===== config.mk =====
export PLATFORM = ihp-sg13g2
export DESIGN_NAME = i2c_target_responder
export DESIGN_NICKNAME = d
export VERILOG_FILES = /design/src/rtl/i2c_types_pkg.sv /design/src/rtl/i2c_line_filter.sv /design/src/rtl/i2c_target_responder.sv
export SDC_FILE = /design/constraint.sdc
export NUM_CORES = 1
export LEC_CHECK = 0
export ABC_CLOCK_PERIOD_IN_PS = 1200
export BUFFER_PORTS_ARGS = -buffer_cell sg13g2_buf_4
export CORE_MARGIN = 20
export CORE_UTILIZATION = 45
export CTS_CLUSTER_SIZE = 4
export DETAILED_ROUTE_END_ITERATION = 12
export PLACE_DENSITY_LB_ADDON = 0.1
export SLEW_MARGIN = 20
export SYNTH_ARGS = -nofsm -noshare
export SYNTH_HDL_FRONTEND = slang
export SYNTH_SLANG_ARGS = --single-unit
export TNS_END_PERCENT = 10

===== constraint.sdc =====
create_clock -name clk_i -period 1.2 [get_ports clk_i]
set_input_delay 0.18 -clock clk_i [delete_from_list [all_inputs] [get_ports clk_i]]
set_output_delay 0.18 -clock clk_i [all_outputs]
set_load 0.01 [all_outputs]

===== src/rtl/i2c_types_pkg.sv =====
// Shared types and constants for the I2C target responder.
package i2c_types_pkg;

  localparam int I2C_ADDR_W = 7;
  localparam int I2C_DATA_W = 8;

  // SDA level a receiver drives in the ninth clock slot
  localparam logic I2C_ACK  = 1'b0;
  localparam logic I2C_NACK = 1'b1;

  typedef enum logic [3:0] {
    IDLE,
    ADDR,
    ADDR_ACK,
    WR_BYTE,
    WR_ACK,
    RD_FETCH,
    RD_BYTE,
    RD_ACK,
    WAIT_STOP
  } i2c_target_state_t;

endpackage


===== src/rtl/i2c_line_filter.sv =====
// Two-flop synchronizer followed by a glitch filter for one I2C line.
// A level change is accepted only after FILTER_LEN consecutive differing
// samples; rise_o/fall_o pulse in the cycle the filtered level changes.
module i2c_line_filter #(
  parameter int FILTER_LEN = 3
) (
  input  logic clk_i,
  input  logic rst_i,
  input  logic line_i,
  output logic level_o,
  output logic rise_o,
  output logic fall_o
);

  localparam int CNT_W = $clog2(FILTER_LEN + 1);

  logic             sync1_q, sync2_q;
  logic             level_q, level_d;
  logic             rise_q, rise_d;
  logic             fall_q, fall_d;
  logic [CNT_W-1:0] cnt_q, cnt_d;

  // Bring the asynchronous bus level into the clock domain (idle bus is high)
  always_ff @(posedge clk_i or negedge rst_i) begin
    if (!rst_i) begin
      sync1_q <= 1'b1;
      sync2_q <= 1'b1;
    end else begin
      sync1_q <= line_i;
      sync2_q <= sync1_q;
    end
  end

  // Count consecutive samples disagreeing with the filtered level
  always_comb begin
    level_d = level_q;
    cnt_d   = '0;
    rise_d  = 1'b0;
    fall_d  = 1'b0;
    if (sync2_q != level_q) begin
      if (cnt_q == CNT_W'(FILTER_LEN - 1)) begin
        level_d = sync2_q;
        rise_d  = sync2_q;
        fall_d  = ~sync2_q;
      end else begin
        cnt_d = cnt_q + 1'b1;
      end
    end
  end

  // Filter state register
  always_ff @(posedge clk_i or negedge rst_i) begin
    if (!rst_i) begin
      level_q <= 1'b1;
      cnt_q   <= '0;
      rise_q  <= 1'b0;
      fall_q  <= 1'b0;
    end else begin
      level_q <= level_d;
      cnt_q   <= cnt_d;
      rise_q  <= rise_d;
      fall_q  <= fall_d;
    end
  end

  assign level_o = level_q;
  assign rise_o  = rise_q;
  assign fall_o  = fall_q;

endmodule


===== src/rtl/i2c_target_responder.sv =====
// I2C target: decodes START/STOP/address/data on filtered bus levels,
// streams write bytes out and read bytes in, optionally stretching SCL
// while read data is not yet available.
module i2c_target_responder
  import i2c_types_pkg::*;
#(
  parameter logic [I2C_ADDR_W-1:0] TARGET_ADDR = 7'h22,
  parameter int                    FILTER_LEN  = 3,
  parameter bit                    STRETCH_EN  = 1'b1
) (
  input  logic                  clk_i,
  input  logic                  rst_i,
  input  logic                  scl_i,
  input  logic                  sda_i,
  output logic                  scl_o,
  output logic                  sda_o,
  output logic [I2C_DATA_W-1:0] wr_data_o,
  output logic                  wr_valid_o,
  input  logic                  wr_ready_i,
  output logic                  rd_req_o,
  input  logic [I2C_DATA_W-1:0] rd_data_i,
  input  logic                  rd_valid_i,
  output logic                  start_o,
  output logic                  stop_o,
  output logic                  busy_o
);

  logic scl_lvl, scl_rise, scl_fall;
  logic sda_lvl, sda_rise, sda_fall;

  i2c_line_filter #(.FILTER_LEN(FILTER_LEN)) u_scl_filter (
    .clk_i   (clk_i),
    .rst_i   (rst_i),
    .line_i  (scl_i),
    .level_o (scl_lvl),
    .rise_o  (scl_rise),
    .fall_o  (scl_fall)
  );

  i2c_line_filter #(.FILTER_LEN(FILTER_LEN)) u_sda_filter (
    .clk_i   (clk_i),
    .rst_i   (rst_i),
    .line_i  (sda_i),
    .level_o (sda_lvl),
    .rise_o  (sda_rise),
    .fall_o  (sda_fall)
  );

  // SDA edges while SCL is high are bus conditions, never data
  logic start_det, stop_det;
  assign start_det = sda_fall & scl_lvl;
  assign stop_det  = sda_rise & scl_lvl;

  i2c_target_state_t     state_q, state_d;
  logic [3:0]            cnt_q, cnt_d;
  logic [I2C_DATA_W-1:0] shift_q, shift_d;
  logic [I2C_DATA_W-1:0] wr_data_q, wr_data_d;
  logic [I2C_DATA_W-1:0] rx_byte;
  logic                  accept_q, accept_d;
  logic                  scl_q, scl_d;
  logic                  sda_q, sda_d;
  logic                  wr_valid_q, wr_valid_d;
  logic                  rd_req_q, rd_req_d;
  logic                  start_q, start_d;
  logic                  stop_q, stop_d;
  logic                  busy_q, busy_d;

  // Byte as it stands once the bit on the current SCL rise is shifted in
  assign rx_byte = {shift_q[I2C_DATA_W-2:0], sda_lvl};

  // Next-state and output decode; bus conditions override every state
  always_comb begin
    state_d    = state_q;
    cnt_d      = cnt_q;
    shift_d    = shift_q;
    wr_data_d  = wr_data_q;
    accept_d   = accept_q;
    scl_d      = scl_q;
    sda_d      = sda_q;
    wr_valid_d = 1'b0;
    rd_req_d   = 1'b0;
    start_d    = 1'b0;
    stop_d     = 1'b0;
    busy_d     = busy_q;

    if (start_det) begin
      state_d = ADDR;
      cnt_d   = 4'd0;
      shift_d = '0;
      scl_d   = 1'b1;
      sda_d   = 1'b1;
      start_d = 1'b1;
      busy_d  = 1'b1;
    end else if (stop_det) begin
      state_d = IDLE;
      cnt_d   = 4'd0;
      scl_d   = 1'b1;
      sda_d   = 1'b1;
      stop_d  = 1'b1;
      busy_d  = 1'b0;
    end else begin
      case (state_q)
        IDLE: begin
          scl_d = 1'b1;
          sda_d = 1'b1;
        end

        ADDR: begin
          if (scl_rise && cnt_q < 4'd8) begin
            shift_d = rx_byte;
            cnt_d   = cnt_q + 4'd1;
            // Not addressed: keep SDA released and sit out the transfer
            if (cnt_q == 4'd7 && rx_byte[7:1] != TARGET_ADDR) begin
              state_d = WAIT_STOP;
            end
          end else if (scl_fall && cnt_q == 4'd8) begin
            sda_d   = I2C_ACK;
            state_d = ADDR_ACK;
          end
        end

        ADDR_ACK: begin
          if (scl_fall) begin
            sda_d = 1'b1;
            cnt_d = 4'd0;
            if (shift_q[0]) begin
              state_d  = RD_FETCH;
              rd_req_d = 1'b1;
              scl_d    = ~STRETCH_EN;
            end else begin
              state_d = WR_BYTE;
            end
          end
        end

        WR_BYTE: begin
          if (scl_rise && cnt_q < 4'd8) begin
            shift_d = rx_byte;
            cnt_d   = cnt_q + 4'd1;
            if (cnt_q == 4'd7) begin
              wr_data_d  = rx_byte;
              accept_d   = wr_ready_i;
              wr_valid_d = wr_ready_i;
            end
          end else if (scl_fall && cnt_q == 4'd8) begin
            if (accept_q) begin
              sda_d   = I2C_ACK;
              state_d = WR_ACK;
            end else begin
              sda_d   = I2C_NACK;
              state_d = WAIT_STOP;
            end
          end
        end

        WR_ACK: begin
          if (scl_fall) begin
            sda_d   = 1'b1;
            cnt_d   = 4'd0;
            state_d = WR_BYTE;
          end
        end

        RD_FETCH: begin
          // The request pulse cycle itself is skipped; data is taken after it
          if (!rd_req_q) begin
            if (rd_valid_i || !STRETCH_EN) begin
              // Keep the byte pre-shifted so bit 7 is always the next bit out
              shift_d = rd_valid_i ? {rd_data_i[I2C_DATA_W-2:0], 1'b0}
                                   : {{(I2C_DATA_W-1){1'b1}}, 1'b0};
              sda_d   = rd_valid_i ? rd_data_i[I2C_DATA_W-1] : 1'b1;
              scl_d   = 1'b1;
              cnt_d   = 4'd0;
              state_d = RD_BYTE;
            end
          end
        end

        RD_BYTE: begin
          if (scl_rise && cnt_q < 4'd8) begin
            cnt_d = cnt_q + 4'd1;
          end else if (scl_fall) begin
            if (cnt_q == 4'd8) begin
              sda_d   = 1'b1;
              cnt_d   = 4'd0;
              state_d = RD_ACK;
            end else begin
              sda_d   = shift_q[I2C_DATA_W-1];
              shift_d = {shift_q[I2C_DATA_W-2:0], 1'b0};
            end
          end
        end

        RD_ACK: begin
          if (scl_rise && sda_lvl == I2C_NACK) begin
            state_d = WAIT_STOP;
          end else if (scl_fall) begin
            state_d  = RD_FETCH;
            rd_req_d = 1'b1;
            scl_d    = ~STRETCH_EN;
            cnt_d    = 4'd0;
          end
        end

        WAIT_STOP: begin
          scl_d = 1'b1;
          sda_d = 1'b1;
        end

        default: begin
          state_d = IDLE;
          scl_d   = 1'b1;
          sda_d   = 1'b1;
        end
      endcase
    end
  end

  // State and registered outputs; reset releases both bus lines at once
  always_ff @(posedge clk_i or negedge rst_i) begin
    if (!rst_i) begin
      state_q    <= IDLE;
      cnt_q      <= 4'd0;
      shift_q    <= '0;
      wr_data_q  <= '0;
      accept_q   <= 1'b0;
      scl_q      <= 1'b1;
      sda_q      <= 1'b1;
      wr_valid_q <= 1'b0;
      rd_req_q   <= 1'b0;
      start_q    <= 1'b0;
      stop_q     <= 1'b0;
      busy_q     <= 1'b0;
    end else begin
      state_q    <= state_d;
      cnt_q      <= cnt_d;
      shift_q    <= shift_d;
      wr_data_q  <= wr_data_d;
      accept_q   <= accept_d;
      scl_q      <= scl_d;
      sda_q      <= sda_d;
      wr_valid_q <= wr_valid_d;
      rd_req_q   <= rd_req_d;
      start_q    <= start_d;
      stop_q     <= stop_d;
      busy_q     <= busy_d;
    end
  end

  assign scl_o      = scl_q;
  assign sda_o      = sda_q;
  assign wr_data_o  = wr_data_q;
  assign wr_valid_o = wr_valid_q;
  assign rd_req_o   = rd_req_q;
  assign start_o    = start_q;
  assign stop_o     = stop_q;
  assign busy_o     = busy_q;

endmodule


==> flow_summary.ini, run 1 <==
[sta]
drv_fanout = 0
timing_hold_violations_final = 0
worst_slack_ns = -0.02433
setup_violations = 13
rsz0062_at_grt = true
min_period_ns = 1.224
worstMarginPinSlew_ns = 0.2021
drv_slew = 0
max_slew_margin_pct = 91.94
clock-skew-final_ns = 0.008562
holdWs_ns = 0.07400
timing.fmax_mhz = 816.8
post-route-period-util_pct = 102.0

[placed_design]
place_area_um2 = 5352
place_inst = 342
hpwlAfterDp_um = 6610
gp_congestion = 0.4889
io_buffer_count = 28
place_ws_ns = -0.04921

[yosys]
syn_area_per_cell_um2 = 17.43
synth_top_area_share_pct = 50.51
synthTopCellsByArea = dfrbpq_1, mux2_1, o21ai_1
ys_warn_count = 1
yosys.area.top_type = dfrbpq_1
yosys_register_bits = 46
synth_nets = 270
synth.distinct_cells = 30
synthesis.instances = 256
synth_area_um2 = 4462
ys_seq_area_share_pct = 50.51

[setup_path]
cp.required_ns = 1.31
critPathTopFamily = buffers and inverters
critPathMaxFanout = 8
path_cells = buf_8, buf_1, nand3_1, nand2b_1, and3_1, o21ai_1, buf_4, mux2_1
crit_type = flip-flop to flip-flop
start_kind = flip-flop
critPathMaxStageDelay_ns = 0.21
end_kind = flip-flop
crit_buf_inv = 3
arrival_ns = 1.33
critPathSlowestCell = dfrbpq_2

[layout]
nets = 369
multi_input_area_um2 = 2063
syn2layout_area_growth_pct = 25.29
num-fill-cells = 508
layout_common_cells = buf_1, dfrbpq_1, buf_4, mux2_1, o21ai_1
diodes = 0
layout.cells.non_filler = 355
seq_area_um2 = 2263
design_area_um2 = 5590
drive_gt1_share_pct = 23.10
fin_util_pct = 59.54
layout_commonest_cell = buf_1

[floorplanning]
start_util_pct = 47.52
die_x_um = 139.6
num_rows = 25
nWellTaps = 0
core_um2 = 9390
top_level_ports = 29
dieArea_um2 = 19480
fp.dieH_um = 139.6

[outcome]
status = finished, violations left
violations = negative setup slack

[detailed_routing]
first_iter_violations = 85
detail-route-antenna-nets = 0
via_per_inst = 5.899
route.detailed.drc = 0
wl_per_cell_um = 23.69
wl_um = 8410
first_pass_iters = 4
num_vias = 2094

[power]
ir_drop_mv = 7.313
power_density_nw_per_um2 = 770.8
leakagePower_uw = 0.2716

[cts]
path_clk_slew_ns = 0.04
cts_tree = done
clock_latency_ns = 0.23
numCtsBuffers = 9
cts_max_path_buffers = 2
h-tree-depth = 3
cts-root-buf = buf_4
clkSinkCount = 46
cts_hold_buffers = 0

[global_routing]
grtUsageTotal_pct = 6.050
grt_overflow_total = 0
grt_pass1_vias = 2218
grt_max_degree = 9
antenna_found_initial = 0
grt_first_pass_wirelength_um = 13260

[min_path]
hold_class = input pin to flip-flop

[run]
maxCapViolations = 0
[per-layer routing]
layer   part of all wire [%]  wire length (um)  GRT usage (%)  up-vias
Metal2                    52              4386          14.34      936
Metal1                     -                 -              -     1122
Metal3                    46              3841          10.33       36
Metal5                     0                 0              0        -
Metal4                   2.2               182              0        0
[cell usage after synthesis (all sizes together)]
cell type	number
dfrbpq	46
mux2	29
o21ai	22
nand2	19
nor2	18
nand2b	16
a21oi	15
and2	15
inv	13
nor2b	13
buf	9
or2	7
a22oi	5
nand3	5
nor3	5
a221oi	4
and3	3
nand3b	3
nor4	3
a21o	2
or3	2
and4	1
nand4	1
[logic make-up (layout without fill, tap and decap cells)]
kind of cell    count (synthesis)  count (layout)  synth area share [%]
compound gates                 48              48                 10.61
buf+inv                        22             121                 4.230
flops                          46              46                 50.51
mux                            29              29                 11.79
simple gates                  111             111                 22.86
[repair_timing]
action                                  CTS  global route
resized for setup                         3            20
pin swaps                                 0             8
hold endpoints to repair                  0             0
endpoints found under the setup margin   16            18
setup buffers                             0             2
cloned                                    0             0
[power breakdown]
part	switching [uW]	internal [uW]
clock	324	281
sequential	98.0	2380
combinational	560	669
total	982	3330
[through the flow]
stage	TNS, ns	power (uW)
2_1_floorplan	0	3243
3_3_place_gp	-0.5419	3662
3_5_place_dp	-0.6190	3670
4_1_cts	-0.09915	4280
5_1_grt	-1.529	4519
6_report	-0.2357	4309
[worst register-to-register path, stage by stage, from the launching register on]
cell      delay, ns
dfrbpq_2       0.21
buf_8          0.09
buf_1          0.11
nand3_1        0.11
nand2b_1       0.11
and3_1         0.09
o21ai_1        0.10
buf_4          0.14
mux2_1         0.15
[sequential cells by signal, indices dropped and copies added (netlist names), 2 cells and up]
signal / cells
u_sda_filter.cnt_q: 2
wr_data_o: 8
u_scl_filter.cnt_q: 2
cnt_q: 4
state_q: 4
shift_q: 8
[area by class of cell]
cell class              count  share of cell area, %
multi-input cells         188                  36.90
flip-flops and latches     46                  40.47
inverters                  13                  1.298
repair buffers             97                  18.79
clock inverters             2                 0.1947
clock buffers               9                  2.337
[worst paths after layout]
check | slack [ns] | start | endpoint | depth (start not counted)
worst max-delay path | -0.02 | state_q[1] | state_q[2] | 8
min in group asynchronous | 0.16 | rst_i | wr_data_o[5] | 1
max in group asynchronous | 0.70 | rst_i | u_sda_filter.level_o | 3
worst max register to register | -0.02 | state_q[1] | state_q[2] | 8
worst min register to register | 0.20 | u_scl_filter.sync1_q | u_scl_filter.sync2_q | 0
worst min-delay path | 0.07 | scl_i | u_scl_filter.sync1_q | 2
(Power assumes the default switching activity.)
==> run 2: changes to the inputs <==
Settings changed: CORE_UTILIZATION 45 to 53.
==> run 2 against run 1 <==
The flow still finishes with violations (negative setup slack). Non-clock buffer count grew 1. Worst hold slack lost 0.011 ns. Via count shrank 0.96%. Critical path depth is the same. Wire length shrank 2.8%. Largest cell class unchanged.
==> flow_summary.ini, run 2 (same netlist as run 1, synthesis figures left out) <==
[global_routing]
grt_busiest_layer = Metal2
grt_overflow_total = 0
metal2_usage_pct = 17.49
grt_first_pass_wirelength_um = 13120
grt_pass1_vias = 2091
grt_max_degree = 9
grtUsageTotal_pct = 6.814
antenna_found_initial = 0
grtUsagemetal4_pct = 0.2970
metal3_usage_pct = 10.39

[placed_design]
place_inst = 344
place_area_um2 = 5314
place_ws_ns = -0.07740
io_buffer_count = 28
gp_congestion = 0.4812
hpwlAfterDp_um = 6637

[floorplanning]
num_rows = 23
core_um2 = 7929
fp.dieH_um = 131.8
die_x_um = 131.8
top_level_ports = 29
nWellTaps = 0
dieArea_um2 = 17360
start_util_pct = 56.27

[sta]
timing.fmax_mhz = 818.2
drv_slew = 0
rsz0062_at_grt = true
post-route-period-util_pct = 101.9
drv_fanout = 0
clock-skew-final_ns = 0.005126
worst_slack_ns = -0.02226
max_slew_margin_pct = 91.58
setup_violations = 12
timing_hold_violations_final = 0
min_period_ns = 1.222
worstMarginPinSlew_ns = 0.2111

[setup_path]
critPathMaxStageDelay_ns = 0.21
path_cells = buf_1, inv_2, a21oi_1, nand2b_1, a221oi_1, buf_4, mux2_1, and2_1
crit_type = flip-flop to flip-flop
end_kind = flip-flop
path_depth = 8
critPathTopFamily = buffers and inverters
reg2reg_depth = 8
endpoint = shift_q[6]
r2r_start = state_q[1]
rrSetupSlack_ns = -0.02
critPathMaxFanout = 8
r2r-end = shift_q[6]
worstSetupStartpoint = state_q[1]
crit_buf_inv = 3
arrival_ns = 1.35
cp.required_ns = 1.33
critPathSlowestCell = dfrbpq_2
start_kind = flip-flop

[detailed_routing]
first_iter_violations = 121
detail-route-antenna-nets = 0
via_per_inst = 5.826
num_vias = 2074
wl_per_cell_um = 22.97
route.detailed.drc = 0
wl_um = 8176
first_pass_iters = 4

[layout]
layout.cells.non_filler = 356
design_area_um2 = 5528
nets = 370
drive_gt1_share_pct = 21.91
diodes = 0
layout_commonest_cell = buf_1
syn2layout_area_growth_pct = 23.91
layout_common_cells = buf_1, dfrbpq_1, buf_4, mux2_1, o21ai_1

[power]
power_uw = 4264
ir_drop_mv = 8.920
power_density_nw_per_um2 = 771.4
leakagePower_uw = 0.1807

[cts]
numCtsBuffers = 9
cts_hold_buffers = 0
path_clk_slew_ns = 0.04
clkSinkCount = 46
clock_latency_ns = 0.23
cts_tree = done
h-tree-depth = 3
cts-root-buf = buf_4
cts_max_path_buffers = 2

[outcome]
violations = negative setup slack
status = finished, violations left

[run]
maxCapViolations = 0

[min_path]
hold_class = input pin to flip-flop
run 2: per-layer routing:
layer   wire length (um)  vias to the layer above  part of all wire, %
Metal2              4428                      904                   54
Metal1                 -                     1117                    -
Metal3              3477                       51                   43
Metal4               267                        2                  3.3
Metal5                 3                        -                0.037
run 2: layout make-up:
cell class / count / area, um2
flip-flops and latches: 46 / 2264
clock buffers: 9 / 130.6
repair buffers: 98 / 997.9
fillers: 404 / 2400
clock inverters: 2 / 10.89
inverters: 13 / 72.58
multi-input cells: 188 / 2052
run 2: through the flow:
step	util (%)	setup TNS [ns]	hold WS (ns)
2_1_floorplan	-	0	0.1836
3_5_place_dp	67.03	-1.342	0.1880
3_3_place_gp	67.03	-1.237	0.1858
5_1_grt	69.73	-1.191	0.04619
6_report	69.73	-0.1824	0.06341
4_1_cts	69.31	-0.04101	0.05281
run 2: repair_timing:
action,4_1_cts,5_1_grt
setup buffers,0,1
endpoints found under the setup margin,26,25
cloned,0,0
gates resized for setup,8,9
pin swaps,1,5
run 2: how the worst min path moves through the flow:
| stage | start | end | slack [ns] | depth (start not counted) |
|---|---|---|---|---|
| final | scl_i | u_scl_filter.sync1_q | 0.06 | 2 |
| after global placement | u_scl_filter.sync1_q | u_scl_filter.sync2_q | 0.19 | 0 |
| after global routing | scl_i | u_scl_filter.sync1_q | 0.05 | 2 |
| after CTS | scl_i | u_scl_filter.sync1_q | 0.05 | 2 |
| after floorplan | u_scl_filter.sync1_q | u_scl_filter.sync2_q | 0.18 | 0 |
| after detailed placement | u_sda_filter.sync1_q | u_sda_filter.sync2_q | 0.19 | 0 |
run 2: report_power, final:
part	switching, uW	total [uW]	internal (uW)
registers	89.9	2470	2380
clock network	326	607	280
logic	546	1190	646
total	962	4260	3300
==> run 3: changes to the inputs <==
Settings changed: ABC_CLOCK_PERIOD_IN_PS 1200 to 1500, CORE_UTILIZATION 53 to 55, GPL_TIMING_DRIVEN set to 0, REMOVE_ABC_BUFFERS set to 1.
Clock period 1.2 ns to 1.5 ns, I/O delays scaled along.
==> run 3 against run 2 <==
The flow now finishes without violations. Fmax down 16%. Clock-buffer cell count unchanged. Final cell count down 13%. Largest cell class unchanged. Largest power group unchanged.
==> flow_summary.ini, run 3 (same netlist as run 1, synthesis figures left out) <==
[sta]
timing_hold_violations_final = 0
timing.fmax_mhz = 688.3
post-route-period-util_pct = 96.85
min_period_ns = 1.453
worstMarginPinSlew_ns = 0.2452
drv_slew = 0
max_slew_margin_pct = 90.22
worst_slack_ns = 0.04721
drv_fanout = 0
setup-tns-final_ns = 0
clock-skew-final_ns = 0.006435
setup_violations = 0

[layout]
design_area_um2 = 5131
layout.cells.non_filler = 309
diodes = 0
layout_common_cells = dfrbpq_1, buf_4, mux2_1, o21ai_1, nand2_1
layout_commonest_cell = dfrbpq_1
seq_area_um2 = 2255
multi_input_area_um2 = 2039
nets = 323
num-fill-cells = 404
syn2layout_area_growth_pct = 15.01
drive_gt1_share_pct = 18.77

[placed_design]
place_inst = 294
place_ws_ns = -0.5646
hpwlAfterDp_um = 6028
gp_congestion = 0.4899
place_area_um2 = 4888
io_buffer_count = 28

[run]
maxCapViolations = 0

[detailed_routing]
wl_metal2_um = 4234
wl_metal4_um = 306
route.detailed.drc = 0
detail-route-antenna-nets = 0
first_iter_violations = 136
wl_um = 8017
via_per_inst = 6.343
first_pass_iters = 4
metal3_length_um = 3476
wl_per_cell_um = 25.94
num_vias = 1960

[power]
power_uw = 3313
power_density_nw_per_um2 = 645.7
leakagePower_uw = 0.1949
ir_drop_mv = 6.586

[cts]
cts_tree = done
path_clk_slew_ns = 0.05
numCtsBuffers = 9
h-tree-depth = 3
cts_max_path_buffers = 2
clkSinkCount = 46
clock_latency_ns = 0.23
cts-root-buf = buf_4

[setup_path]
arrival_ns = 1.57
end_kind = flip-flop
critPathMaxFanout = 8
start_kind = flip-flop
crit_type = flip-flop to flip-flop
cp.required_ns = 1.62

[floorplanning]
core_um2 = 7804
nWellTaps = 0
start_util_pct = 57.17
dieArea_um2 = 16920
fp.dieH_um = 130.1
num_rows = 23
die_x_um = 130.1
top_level_ports = 29

[global_routing]
grt_overflow_total = 0
metal3_usage_pct = 10.42
metal2_usage_pct = 16.97
grt_first_pass_wirelength_um = 12810
grt_busiest_layer = Metal2
grt_max_degree = 9
grtUsageTotal_pct = 6.681
antenna_found_initial = 0
grt_pass1_vias = 2024
grtUsagemetal4_pct = 0.2215

[min_path]
hold_class = input pin to flip-flop

[outcome]
status = finished clean
-- run 3: cell count changes in the layout (fill, tap and decap cells not counted), sizes merged --
cell  change
buf      -47
-- run 3: routing by layer --
layer | up-vias | share of wire (%)
Metal4 | 0 | 3.8
Metal5 | - | 0
Metal2 | 885 | 53
Metal3 | 55 | 43
Metal1 | 1020 | -
-- run 3: power breakdown --
| group | internal [uW] | switching [uW] |
|---|---|---|
| clock | 224 | 261 |
| combinational | 441 | 393 |
| sequential | 1900 | 95.0 |
| total | 2560 | 749 |
-- run 3: repair_timing --
action,4_1_cts,5_1_grt
resized for setup,8,7
setup buffers,2,4
endpoints found under the setup margin,23,24
hold buffers,0,0
cloned,0,0
pin swaps,3,2
-- run 3: worst max-delay path: stages, from the launching register on --
cell and delay (ns):
dfrbpq_2 0.24, buf_4 0.14, nor2b_2 0.18, nand4_1 0.16, a221oi_1 0.18, buf_4 0.18
mux2_1 0.17, and2_1 0.08
-- run 3: worst paths after layout --
| kind | start | endpoint | slack (ns) | cells after the start |
|---|---|---|---|---|
| max | state_q[1] | shift_q[3] | 0.05 | 7 |
| min | scl_i | u_scl_filter.sync1_q | 0.11 | 2 |
| max reg2reg | state_q[1] | shift_q[3] | 0.05 | 7 |
| min reg2reg | u_scl_filter.sync1_q | u_scl_filter.sync2_q | 0.20 | 0 |
| max in group asynchronous | rst_i | cnt_q[0] | 0.76 | 3 |
| min in group asynchronous | rst_i | state_q[1] | 0.18 | 1 |
-- run 3: stage by stage --
step / hold WS (ns) / utilization (%)
detailed placement: 0.1899 / 62.64
CTS: 0.1032 / 65.10
finish: 0.1116 / 65.75
global placement: 0.1860 / 60.87
floorplan: 0.1836 / -
global route: 0.08981 / 65.75
-- run 3: final cells by class --
class,count,share of cell area [%]
sequential,46,43.95
multi-input combinational,188,39.75
timing repair buffer,51,12.16
clock buffer,9,2.546
inverter,13,1.379
clock inverter,2,0.2122
